File: src/rtl/pll_lock_ctrl.sv
// pll_lock_ctrl
// Reset/lock sequencer for the PLL primitive wrapper, clocked by the PLL
// reference clock. It pulses the PLL reset, qualifies LOCK through a 2-flop
// synchronizer and a stability window, and retries on lock timeout until a
// sticky failure is declared. Run-time divider changes arrive over a
// valid/ready handshake and are applied together with a fresh PLL reset.
//
// Ports
//   clkin                                  controller clock (PLL reference)
//   reset                                  synchronous, active-high
//   pll_lock                               PLL LOCK, asynchronous to clkin
//   cfg_valid, cfg_idsel/fbdsel/odsel      reconfiguration request
//   cfg_ready                              request can be accepted this cycle
//   pll_reset, pll_idsel/fbdsel/odsel      to the PLL primitive
//   locked, user_rst                       qualified lock and its inverse
//   fail                                   sticky failure flag
//   lock_lost                              one-cycle pulse on lock loss in RUN
module pll_lock_ctrl #(
    parameter int         RST_HOLD_CYC     = 16,
    parameter int         LOCK_TIMEOUT_CYC = 65535,
    parameter int         LOCK_STABLE_CYC  = 1024,
    parameter int         MAX_RETRY        = 3,
    parameter logic [5:0] DEF_IDSEL        = 6'd0,
    parameter logic [5:0] DEF_FBDSEL       = 6'd0,
    parameter logic [5:0] DEF_ODSEL        = 6'd0
) (
    input  logic       clkin,
    input  logic       reset,
    input  logic       pll_lock,
    input  logic       cfg_valid,
    input  logic [5:0] cfg_idsel,
    input  logic [5:0] cfg_fbdsel,
    input  logic [5:0] cfg_odsel,
    output logic       cfg_ready,
    output logic       pll_reset,
    output logic [5:0] pll_idsel,
    output logic [5:0] pll_fbdsel,
    output logic [5:0] pll_odsel,
    output logic       locked,
    output logic       user_rst,
    output logic       fail,
    output logic       lock_lost
);

    // A parameter of 1 would give a zero-width counter; keep at least one bit.
    localparam int HOLD_W  = (RST_HOLD_CYC > 1) ? $clog2(RST_HOLD_CYC) : 1;
    localparam int TMO_W   = (LOCK_TIMEOUT_CYC > 1) ? $clog2(LOCK_TIMEOUT_CYC) : 1;
    localparam int STB_W   = (LOCK_STABLE_CYC > 1) ? $clog2(LOCK_STABLE_CYC) : 1;
    localparam int RETRY_W = $clog2(MAX_RETRY + 1);

    localparam logic [HOLD_W-1:0]  HOLD_LAST  = HOLD_W'(RST_HOLD_CYC - 1);
    localparam logic [TMO_W-1:0]   TMO_LAST   = TMO_W'(LOCK_TIMEOUT_CYC - 1);
    localparam logic [STB_W-1:0]   STB_LAST   = STB_W'(LOCK_STABLE_CYC - 1);
    localparam logic [RETRY_W-1:0] RETRY_LAST = RETRY_W'(MAX_RETRY - 1);
    localparam logic [RETRY_W-1:0] RETRY_MAX  = RETRY_W'(MAX_RETRY);

    typedef enum logic [2:0] {
        ST_ASSERT_RST = 3'd0,
        ST_WAIT_LOCK  = 3'd1,
        ST_STABLE     = 3'd2,
        ST_RUN        = 3'd3,
        ST_FAIL       = 3'd4
    } state_t;

    logic               lock_meta_r, lock_sync_r;
    state_t             state_r, state_nxt_s;
    logic [HOLD_W-1:0]  hold_cnt_r, hold_cnt_nxt_s;
    logic [TMO_W-1:0]   tmo_cnt_r, tmo_cnt_nxt_s;
    logic [STB_W-1:0]   stb_cnt_r, stb_cnt_nxt_s;
    logic [RETRY_W-1:0] retry_cnt_r, retry_cnt_nxt_s;
    logic               apply_pend_r, apply_pend_nxt_s;
    logic [5:0]         pend_idsel_r, pend_fbdsel_r, pend_odsel_r;
    logic [5:0]         pend_idsel_nxt_s, pend_fbdsel_nxt_s, pend_odsel_nxt_s;
    logic [5:0]         idsel_r, fbdsel_r, odsel_r;
    logic [5:0]         idsel_nxt_s, fbdsel_nxt_s, odsel_nxt_s;
    logic               pll_reset_r, locked_r, user_rst_r, fail_r, lock_lost_r, cfg_ready_r;
    logic               pll_reset_nxt_s, locked_nxt_s, cfg_ready_nxt_s, fail_nxt_s, lock_lost_nxt_s;
    logic               accept_s, timeout_s, retry_last_s;

    assign accept_s     = cfg_valid & cfg_ready_r;
    assign timeout_s    = (tmo_cnt_r == TMO_LAST);
    assign retry_last_s = (retry_cnt_r == RETRY_LAST);

    // Two-flop synchronizer bringing the asynchronous LOCK into clkin.
    always_ff @(posedge clkin) begin
        if (reset) begin
            lock_meta_r <= 1'b0;
            lock_sync_r <= 1'b0;
        end else begin
            lock_meta_r <= pll_lock;
            lock_sync_r <= lock_meta_r;
        end
    end

    // Next-state, counter and output decode; outputs follow the next state.
    always_comb begin
        state_nxt_s       = state_r;
        hold_cnt_nxt_s    = hold_cnt_r;
        tmo_cnt_nxt_s     = tmo_cnt_r;
        stb_cnt_nxt_s     = stb_cnt_r;
        retry_cnt_nxt_s   = retry_cnt_r;
        apply_pend_nxt_s  = 1'b0;
        pend_idsel_nxt_s  = pend_idsel_r;
        pend_fbdsel_nxt_s = pend_fbdsel_r;
        pend_odsel_nxt_s  = pend_odsel_r;
        idsel_nxt_s       = idsel_r;
        fbdsel_nxt_s      = fbdsel_r;
        odsel_nxt_s       = odsel_r;
        fail_nxt_s        = fail_r;
        lock_lost_nxt_s   = 1'b0;

        if (apply_pend_r) begin
            // Second cycle of an accept: dividers move in the same cycle the
            // PLL enters reset, so they never change while the PLL runs.
            state_nxt_s     = ST_ASSERT_RST;
            hold_cnt_nxt_s  = {HOLD_W{1'b0}};
            retry_cnt_nxt_s = {RETRY_W{1'b0}};
            fail_nxt_s      = 1'b0;
            idsel_nxt_s     = pend_idsel_r;
            fbdsel_nxt_s    = pend_fbdsel_r;
            odsel_nxt_s     = pend_odsel_r;
        end else if (accept_s) begin
            // Accept outranks a simultaneous lock loss; no lock_lost pulse.
            apply_pend_nxt_s  = 1'b1;
            pend_idsel_nxt_s  = cfg_idsel;
            pend_fbdsel_nxt_s = cfg_fbdsel;
            pend_odsel_nxt_s  = cfg_odsel;
        end else begin
            case (state_r)
                ST_ASSERT_RST: begin
                    if (hold_cnt_r == HOLD_LAST) begin
                        state_nxt_s   = ST_WAIT_LOCK;
                        tmo_cnt_nxt_s = {TMO_W{1'b0}};
                        stb_cnt_nxt_s = {STB_W{1'b0}};
                    end else begin
                        hold_cnt_nxt_s = hold_cnt_r + HOLD_W'(1);
                    end
                end
                ST_WAIT_LOCK: begin
                    tmo_cnt_nxt_s = tmo_cnt_r + TMO_W'(1);
                    if (timeout_s) begin
                        if (retry_last_s) begin
                            state_nxt_s     = ST_FAIL;
                            fail_nxt_s      = 1'b1;
                            retry_cnt_nxt_s = RETRY_MAX;
                        end else begin
                            state_nxt_s     = ST_ASSERT_RST;
                            hold_cnt_nxt_s  = {HOLD_W{1'b0}};
                            retry_cnt_nxt_s = retry_cnt_r + RETRY_W'(1);
                        end
                    end else if (lock_sync_r) begin
                        state_nxt_s   = ST_STABLE;
                        stb_cnt_nxt_s = {STB_W{1'b0}};
                    end else begin
                        state_nxt_s = ST_WAIT_LOCK;
                    end
                end
                ST_STABLE: begin
                    tmo_cnt_nxt_s = tmo_cnt_r + TMO_W'(1);
                    // A lock that completes its window on the timeout cycle still counts.
                    if (lock_sync_r && (stb_cnt_r == STB_LAST)) begin
                        state_nxt_s     = ST_RUN;
                        retry_cnt_nxt_s = {RETRY_W{1'b0}};
                    end else if (timeout_s) begin
                        if (retry_last_s) begin
                            state_nxt_s     = ST_FAIL;
                            fail_nxt_s      = 1'b1;
                            retry_cnt_nxt_s = RETRY_MAX;
                        end else begin
                            state_nxt_s     = ST_ASSERT_RST;
                            hold_cnt_nxt_s  = {HOLD_W{1'b0}};
                            retry_cnt_nxt_s = retry_cnt_r + RETRY_W'(1);
                        end
                    end else if (!lock_sync_r) begin
                        // Glitch: restart the window, keep the attempt timer.
                        state_nxt_s   = ST_WAIT_LOCK;
                        stb_cnt_nxt_s = {STB_W{1'b0}};
                    end else begin
                        stb_cnt_nxt_s = stb_cnt_r + STB_W'(1);
                    end
                end
                ST_RUN: begin
                    if (!lock_sync_r) begin
                        state_nxt_s     = ST_ASSERT_RST;
                        hold_cnt_nxt_s  = {HOLD_W{1'b0}};
                        retry_cnt_nxt_s = {RETRY_W{1'b0}};
                        lock_lost_nxt_s = 1'b1;
                    end else begin
                        state_nxt_s = ST_RUN;
                    end
                end
                ST_FAIL: begin
                    state_nxt_s = ST_FAIL;
                end
                default: begin
                    state_nxt_s    = ST_ASSERT_RST;
                    hold_cnt_nxt_s = {HOLD_W{1'b0}};
                end
            endcase
        end

        pll_reset_nxt_s = (state_nxt_s == ST_ASSERT_RST) || (state_nxt_s == ST_FAIL);
        locked_nxt_s    = (state_nxt_s == ST_RUN);
        cfg_ready_nxt_s = ((state_nxt_s == ST_RUN) || (state_nxt_s == ST_FAIL)) && !apply_pend_nxt_s;
    end

    // State, counter, pending-config and registered-output update.
    always_ff @(posedge clkin) begin
        if (reset) begin
            state_r       <= ST_ASSERT_RST;
            hold_cnt_r    <= {HOLD_W{1'b0}};
            tmo_cnt_r     <= {TMO_W{1'b0}};
            stb_cnt_r     <= {STB_W{1'b0}};
            retry_cnt_r   <= {RETRY_W{1'b0}};
            apply_pend_r  <= 1'b0;
            pend_idsel_r  <= DEF_IDSEL;
            pend_fbdsel_r <= DEF_FBDSEL;
            pend_odsel_r  <= DEF_ODSEL;
            idsel_r       <= DEF_IDSEL;
            fbdsel_r      <= DEF_FBDSEL;
            odsel_r       <= DEF_ODSEL;
            pll_reset_r   <= 1'b1;
            locked_r      <= 1'b0;
            user_rst_r    <= 1'b1;
            fail_r        <= 1'b0;
            lock_lost_r   <= 1'b0;
            cfg_ready_r   <= 1'b0;
        end else begin
            state_r       <= state_nxt_s;
            hold_cnt_r    <= hold_cnt_nxt_s;
            tmo_cnt_r     <= tmo_cnt_nxt_s;
            stb_cnt_r     <= stb_cnt_nxt_s;
            retry_cnt_r   <= retry_cnt_nxt_s;
            apply_pend_r  <= apply_pend_nxt_s;
            pend_idsel_r  <= pend_idsel_nxt_s;
            pend_fbdsel_r <= pend_fbdsel_nxt_s;
            pend_odsel_r  <= pend_odsel_nxt_s;
            idsel_r       <= idsel_nxt_s;
            fbdsel_r      <= fbdsel_nxt_s;
            odsel_r       <= odsel_nxt_s;
            pll_reset_r   <= pll_reset_nxt_s;
            locked_r      <= locked_nxt_s;
            user_rst_r    <= ~locked_nxt_s;
            fail_r        <= fail_nxt_s;
            lock_lost_r   <= lock_lost_nxt_s;
            cfg_ready_r   <= cfg_ready_nxt_s;
        end
    end

    assign cfg_ready  = cfg_ready_r;
    assign pll_reset  = pll_reset_r;
    assign pll_idsel  = idsel_r;
    assign pll_fbdsel = fbdsel_r;
    assign pll_odsel  = odsel_r;
    assign locked     = locked_r;
    assign user_rst   = user_rst_r;
    assign fail       = fail_r;
    assign lock_lost  = lock_lost_r;

endmodule

File: config.mk
export PLATFORM = ihp-sg13g2
export DESIGN_NAME = pll_lock_ctrl
export DESIGN_NICKNAME = d
export VERILOG_FILES = /design/src/rtl/pll_lock_ctrl.sv
export SDC_FILE = /design/constraint.sdc
export NUM_CORES = 1
export LEC_CHECK = 0
export BUFFER_PORTS_ARGS = -buffer_cell sg13g2_buf_1
export CORE_ASPECT_RATIO = 1.25
export CORE_MARGIN = 20
export CORE_UTILIZATION = 50
export CTS_BUF_LIST = sg13g2_buf_16
export DETAILED_ROUTE_END_ITERATION = 8
export PLACE_DENSITY = 0.72
export SYNTH_ARGS = -nofsm -noshare
export SYNTH_HDL_FRONTEND = slang
export SYNTH_SLANG_ARGS = --single-unit
File: constraint.sdc
create_clock -name clkin -period 1.7 [get_ports clkin]
set_clock_uncertainty 0.1 [all_clocks]
set_input_delay 0.085 -clock clkin [delete_from_list [all_inputs] [get_ports clkin]]
set_output_delay 0.085 -clock clkin [all_outputs]
set_load 0.1 [all_outputs]
==> out/qor.yml, run 1 <==
outcome:
  outcome: "complete, but fails checks"
  violations: "max-fanout violations"
yosys:
  yosysWarnings: 1
  yosys.area.top_type: "dfrbpq_1"
  yosys-top-cells-area: "dfrbpq_1 (55%), nand2_1 (6.0%), a21oi_1 (4.6%)"
  netlist.area_leader.share: 0.555
  syn_inst: 422
  yosysSeqAreaShare: 0.555
  avgSynthCellArea_um2: 16.7
  synth_cell_types: 37
  synth_area_um2: 7060
  ys_ff_latch: 80
grt:
  grt_pass1_wl_um: 20800
  grt_pass1_vias: 3342
  grt-ovfl-total: 0
  groute.usage.overall: 0.0714
  antenna_found_initial: 0
  grt_start_max_net_pins: 17
pwr:
  net-switching-power_w: 0.000645
  combinationalPowerShare: 0.020
  p_clk_frac: 0.433
  leakagePower_nw: 339
  power.share.switching: 0.138
  ir_worst_vdd_v: 0.0151
  p_int_w: 0.00403
  power.density_nw_per_um2: 516
  seq_power_share: 0.547
clock_network:
  cts.sinks: 80
  clk_latency_ps: 210
  numCtsBuffers: 17
  cts_tree: "built"
  cts_resized: 0
  htree_num_levels: 4
  clock-root-buffer: "buf_16"
  cts_buffer_depth: 2
  clkTransAtPathRegs_ps: 20
sta:
  fin_crit_sh: 0.915
  worst_slack_ps: 145
  layout_min_cycle_time_ps: 1550
  setup_viol: 0
  worstMarginPinSlew_ps: 435
  grt_setup_unrepaired: "false"
  relSlewSlack: 0.827
  finalHoldViolCount: 0
  max_freq_ghz: 0.643
  drv_fanout: 1
  slew_viol_final: 0
  fin_setup_tns_ps: 0
detailed_routing:
  wl_per_cell_um: 21.7
  drt-total-wl_um: 12900
  via_per_inst: 5.64
  drc_errors: 0
  vias: 3347
  dr.pass1.iters: 4
  drtIter0Drc: 159
  ant_nets: 0
worst_setup_path:
  path_class: "flip-flop to flip-flop"
  worstPathRequired_ps: 1690
  worstSetupStartpoint: "state_r[2]"
  critPathLaunchType: "flip-flop"
  critPathArrivalTime_ps: 1550
  endpoint_kind: "flip-flop"
  r2r_start: "state_r[2]"
  worstPathMaxFanout: 7
die:
  core_area_um2: 13600
  std_cell_rows: 34
  die_w_um: 146
  die_h_um: 173
  start_util: 0.518
  dieArea_um2: 25300
  ioPinCount: 46
  tapCellCount: 0
layout:
  diodes: 0
  nets: 617
  fillers: 656
  multi_input_area_um2: 2750
  drive_above_1_share: 0.0506
  syn_to_final_growth_pct: 28.2
  regArea_um2: 3920
  layout_common_cells: "dfrbpq_1 (80), tiehi (80), buf_1 (70)"
placed_design:
  place.gp.congestion: 0.529
  portBuffers: 45
  hpwl_um: 9590
  dp_slack_ps: 136
min_path:
  min_path_type: "input pin to flip-flop"
  hold_path.startpoint: "reset"
job:
  drv_cap: 0
[Yosys cell counts (all sizes together)]
master and n:
and3 2, dfrbpq 80, inv 36, and4 2, nand3 17, a221oi 7, a21oi 37, o21ai 20
a21o 5, nand4 11, a22oi 19, and2 13, nor4 5, xnor2 6, buf 16, or4 1
nand2b 9, nand2 59, nor3 11, xor2 9, nor2b 7, or3 5, or2 4, tiehi 1
nor2 37, nand3b 3
[power groups by stage]
stage	Sequential (W)	Clock, W	Combinational [W]
3_3_place_gp	0.00258	0	0.0000637
3_5_place_dp	0.00258	0	0.0000647
4_1_cts	0.00256	0.00205	0.0000912
6_report	0.00256	0.00203	0.0000953
5_1_grt	0.00255	0.00213	0.000107
2_1_floorplan	0.00257	0	0.0000413
[final timing paths]
path,endpoint,depth (start not counted),slack [ps]
setup / recovery,locked,6,150
hold / removal,lock_meta_r,2,30
setup reg to reg,locked,6,150
hold reg to reg,lock_sync_r,1,160
[routing by layer]
layer   vias to the layer above  routed length (um)  share of wire  track usage
Metal1                     1764                   -              -            -
Metal2                     1482                7280           0.57        0.203
Metal3                       99                4850           0.38       0.0943
Metal4                        2                 743          0.058      0.00143
Metal5                        -                   2        0.00016            0
[critical path: stages (launching register included)]
cell	delay [ps]
dfrbpq_1	230
buf_1	160
nor4_2	260
a221oi_1	150
a221oi_1	250
and2_2	180
and3_1	120
[per-stage QoR]
step	util	hold slack (ps)	total power [W]	area (um2)	instances
finish	0.664	34.8	0.00468	9060	593
global route	0.664	52.9	0.00479	9060	593
CTS	0.663	23.0	0.00470	9040	591
detailed placement	0.584	138	0.00264	7960	555
global placement	0.584	138	0.00264	7960	555
floorplan	-	75.1	0.00262	7640	501
[state kept, by name (all words and copies together), names as in the netlist, 2 cells and up]
register	count
pend_odsel_r	6
pend_idsel_r	6
pll_idsel	6
stb_cnt_r	10
tmo_cnt_r	16
state_r	3
pll_fbdsel	6
pend_fbdsel_r	6
retry_cnt_r	2
pll_odsel	6
hold_cnt_r	4
[kinds of logic (layout without fill, tap and decap cells)]
logic type             Yosys count  count (layout)  synth area share
flip-flops                      80              80             0.555
other                            1              80           0.00103
AO/OA/AOI/OAI                   88              88             0.127
XOR/XNOR                        15              15            0.0308
buffers and inverters           52             144            0.0547
AND/OR/NAND/NOR                186             186             0.232
[final cells by class]
class / instances / share of cell area
tie: 80 / 0.0641
clock buffer: 17 / 0.0852
inverter: 36 / 0.0218
multi-input combinational: 289 / 0.304
sequential: 80 / 0.433
timing repair buffer: 91 / 0.0924
[what timing repair did]
item | 4_1_cts | 5_1_grt
hold endpoints to repair | 19 | 0
setup buffers | 0 | 2
endpoints found under the setup margin | 0 | 1
hold buffers | 19 | 0
(Power assumes the default switching activity.)
==> run 2, diff against run 1 <==
Settings changed: CORE_UTILIZATION 50 to 55, PLACE_DENSITY 0.72 to 0.78, REMOVE_ABC_BUFFERS set to 1.
==> out/qor.yml, run 2 (same netlist as run 1, synthesis figures left out) <==
detailed_routing:
  drt-total-wl_um: 14000  # +8.5%
  vias: 3498  # +4.5%
  via_per_inst: 5.83  # +3.3%
  dr.pass1.iters: 4  # unchanged
  wl_per_cell_um: 23.3  # +7.3%
  drc_errors: 0  # unchanged
  drtIter0Drc: 186  # +17%
  ant_nets: 0  # unchanged
sta:
  worst_slack_ps: 76.0  # -69.2 ps
  slew_viol_final: 0  # unchanged
  relSlewSlack: 0.826  # -0.000856
  hold_ws_ps: 35.1  # +0.361 ps
  finalHoldViolCount: 0  # unchanged
  max_freq_ghz: 0.616  # -4.3%
  fin_crit_sh: 0.955  # +0.0407
  drv_fanout: 1  # unchanged
  setup_viol: 0  # unchanged
  worstMarginPinSlew_ps: 437  # +2.15 ps
  layout_min_cycle_time_ps: 1620  # +69.2 ps
layout:
  largest_reg_flops: 16  # unchanged
  syn_to_final_growth_pct: 28.9
  nets: 624  # +1.1%
  layout_common_cells: "dfrbpq_1 (80), tiehi (80), buf_1 (76)"
  diodes: 0  # unchanged
  multi_input_area_um2: 2750  # unchanged
  largest-register: "tmo_cnt_r"
  drive_above_1_share: 0.0517  # +0.00108
  fillers: 515  # -21%
  reg_top3: "tmo_cnt_r: 16 flops, stb_cnt_r: 10 flops"
  regArea_um2: 3920  # unchanged
worst_setup_path:
  crit_cells: 8  # +2
  crit_family: "simple AND/OR/NAND/NOR gates"
  r2r-end: "locked"
  cp_slowest_cell: "dfrbpq_1"
  critPathArrivalTime_ps: 1620  # +70 ps
  worstPathRequired_ps: 1700  # about the same
  slowest_delay_ps: 240  # -20 ps
  r2r_cells: 8  # +2
  endpoint_kind: "flip-flop"
  worstPathMaxFanout: 5  # -2
  worstSetupStartpoint: "tmo_cnt_r[9]"
  critPathLaunchType: "flip-flop"
  cp_num_buf_inv: 2  # +1
  r2r_start: "tmo_cnt_r[9]"
  critPathCapture: "locked"
  path_class: "flip-flop to flip-flop"
  crit_chain: "nand3_1 -> nor4_2 -> nand3_1 -> buf_1 -> buf_1 -> nor3_1 -> a21oi_1 -> and3_1"
  rrSetupSlack_ps: 80  # -70 ps
placed_design:
  portBuffers: 45  # unchanged
  place.gp.congestion: 0.515  # -2.8%
  hpwl_um: 10200  # +6.0%
  dp_slack_ps: 146  # +10.3 ps
grt:
  grt-ovfl-total: 0  # unchanged
  grt_pass1_vias: 3410  # +2.0%
  grt_start_max_net_pins: 17  # unchanged
  antenna_found_initial: 0  # unchanged
  grt_pass1_wl_um: 22100  # +6.3%
  groute.usage.overall: 0.0840  # +0.0125
outcome:
  violations: "max-fanout violations"
  outcome: "complete, but fails checks"
die:
  start_util: 0.579  # +0.0612
  die_h_um: 167  # -3.6%
  ioPinCount: 46  # unchanged
  dieArea_um2: 23600  # -6.8%
  core_area_um2: 12200  # -11%
  die_w_um: 141  # -3.4%
  std_cell_rows: 32  # -5.9%
  tapCellCount: 0  # unchanged
clock_network:
  cts.sinks: 80  # unchanged
  numCtsBuffers: 17  # unchanged
  cts_buffer_depth: 2  # unchanged
  htree_num_levels: 4  # unchanged
  clk_latency_ps: 210  # about the same
  clkTransAtPathRegs_ps: 20  # about the same
  clock-root-buffer: "buf_16"
  cts_tree: "built"
job:
  drv_cap: 0  # unchanged
min_path:
  min_path_type: "input pin to flip-flop"
pwr:
  power.density_nw_per_um2: 515  # -0.32%
  leakagePower_nw: 250  # -26%
  ir_worst_vdd_v: 0.00471  # -69%
  p_total_w: 0.00469  # +0.26%
[run 2: final cells by class]
cell class,count,area share
timing repair buffer,98,0.0976
clock buffer,17,0.0847
inverter,36,0.0217
multi-input combinational,289,0.302
sequential,80,0.430
tie,80,0.0637
[run 2: report_power, final]
part | switching, W | internal (W)
Combinational | 0.0000580 | 0.0000417
Sequential | 0.00000383 | 0.00255
Clock | 0.000593 | 0.00144
[run 2: routing by layer]
metal | GRT usage | wire, um
Metal2 | 0.239 | 8060
Metal3 | 0.108 | 5070
Metal4 | 0.00427 | 824
Metal5 | 0 | 27
[run 2: how the worst min path moves through the flow]
stage                            endpoint          from  depth (start not counted)
after global routing      pend_idsel_r[4]  cfg_idsel[4]                          3
after global placement        lock_sync_r   lock_meta_r                          1
after CTS                 pend_idsel_r[4]  cfg_idsel[4]                          3
after detailed placement      lock_meta_r      pll_lock                          2
final                     pend_idsel_r[4]  cfg_idsel[4]                          3
after floorplan             pll_fbdsel[0]         reset                          1
[run 2: worst register-to-register path: stages (launching register included)]
cell	delay (ps)
dfrbpq_1	240
nand3_1	190
nor4_2	220
nand3_1	170
buf_1	120
buf_1	80
nor3_1	140
a21oi_1	120
and3_1	120
[run 2: timing repair]
action | CTS | global route
endpoints found under the setup margin | 0 | 8
setup buffers | 0 | 4
hold buffers | 19 | 0
resized for setup | 0 | 1
endpoints found under the hold margin | 20 | 0
[run 2: through the flow]
step                TNS [ps]  area, um2  cells  utilization
CTS                        0       9080    596        0.744
global route           -23.3       9110    600        0.747
global placement           0       8000    560        0.656
finish                     0       9110    600        0.747
detailed placement         0       8000    560        0.656
floorplan                  0       7450    485            -
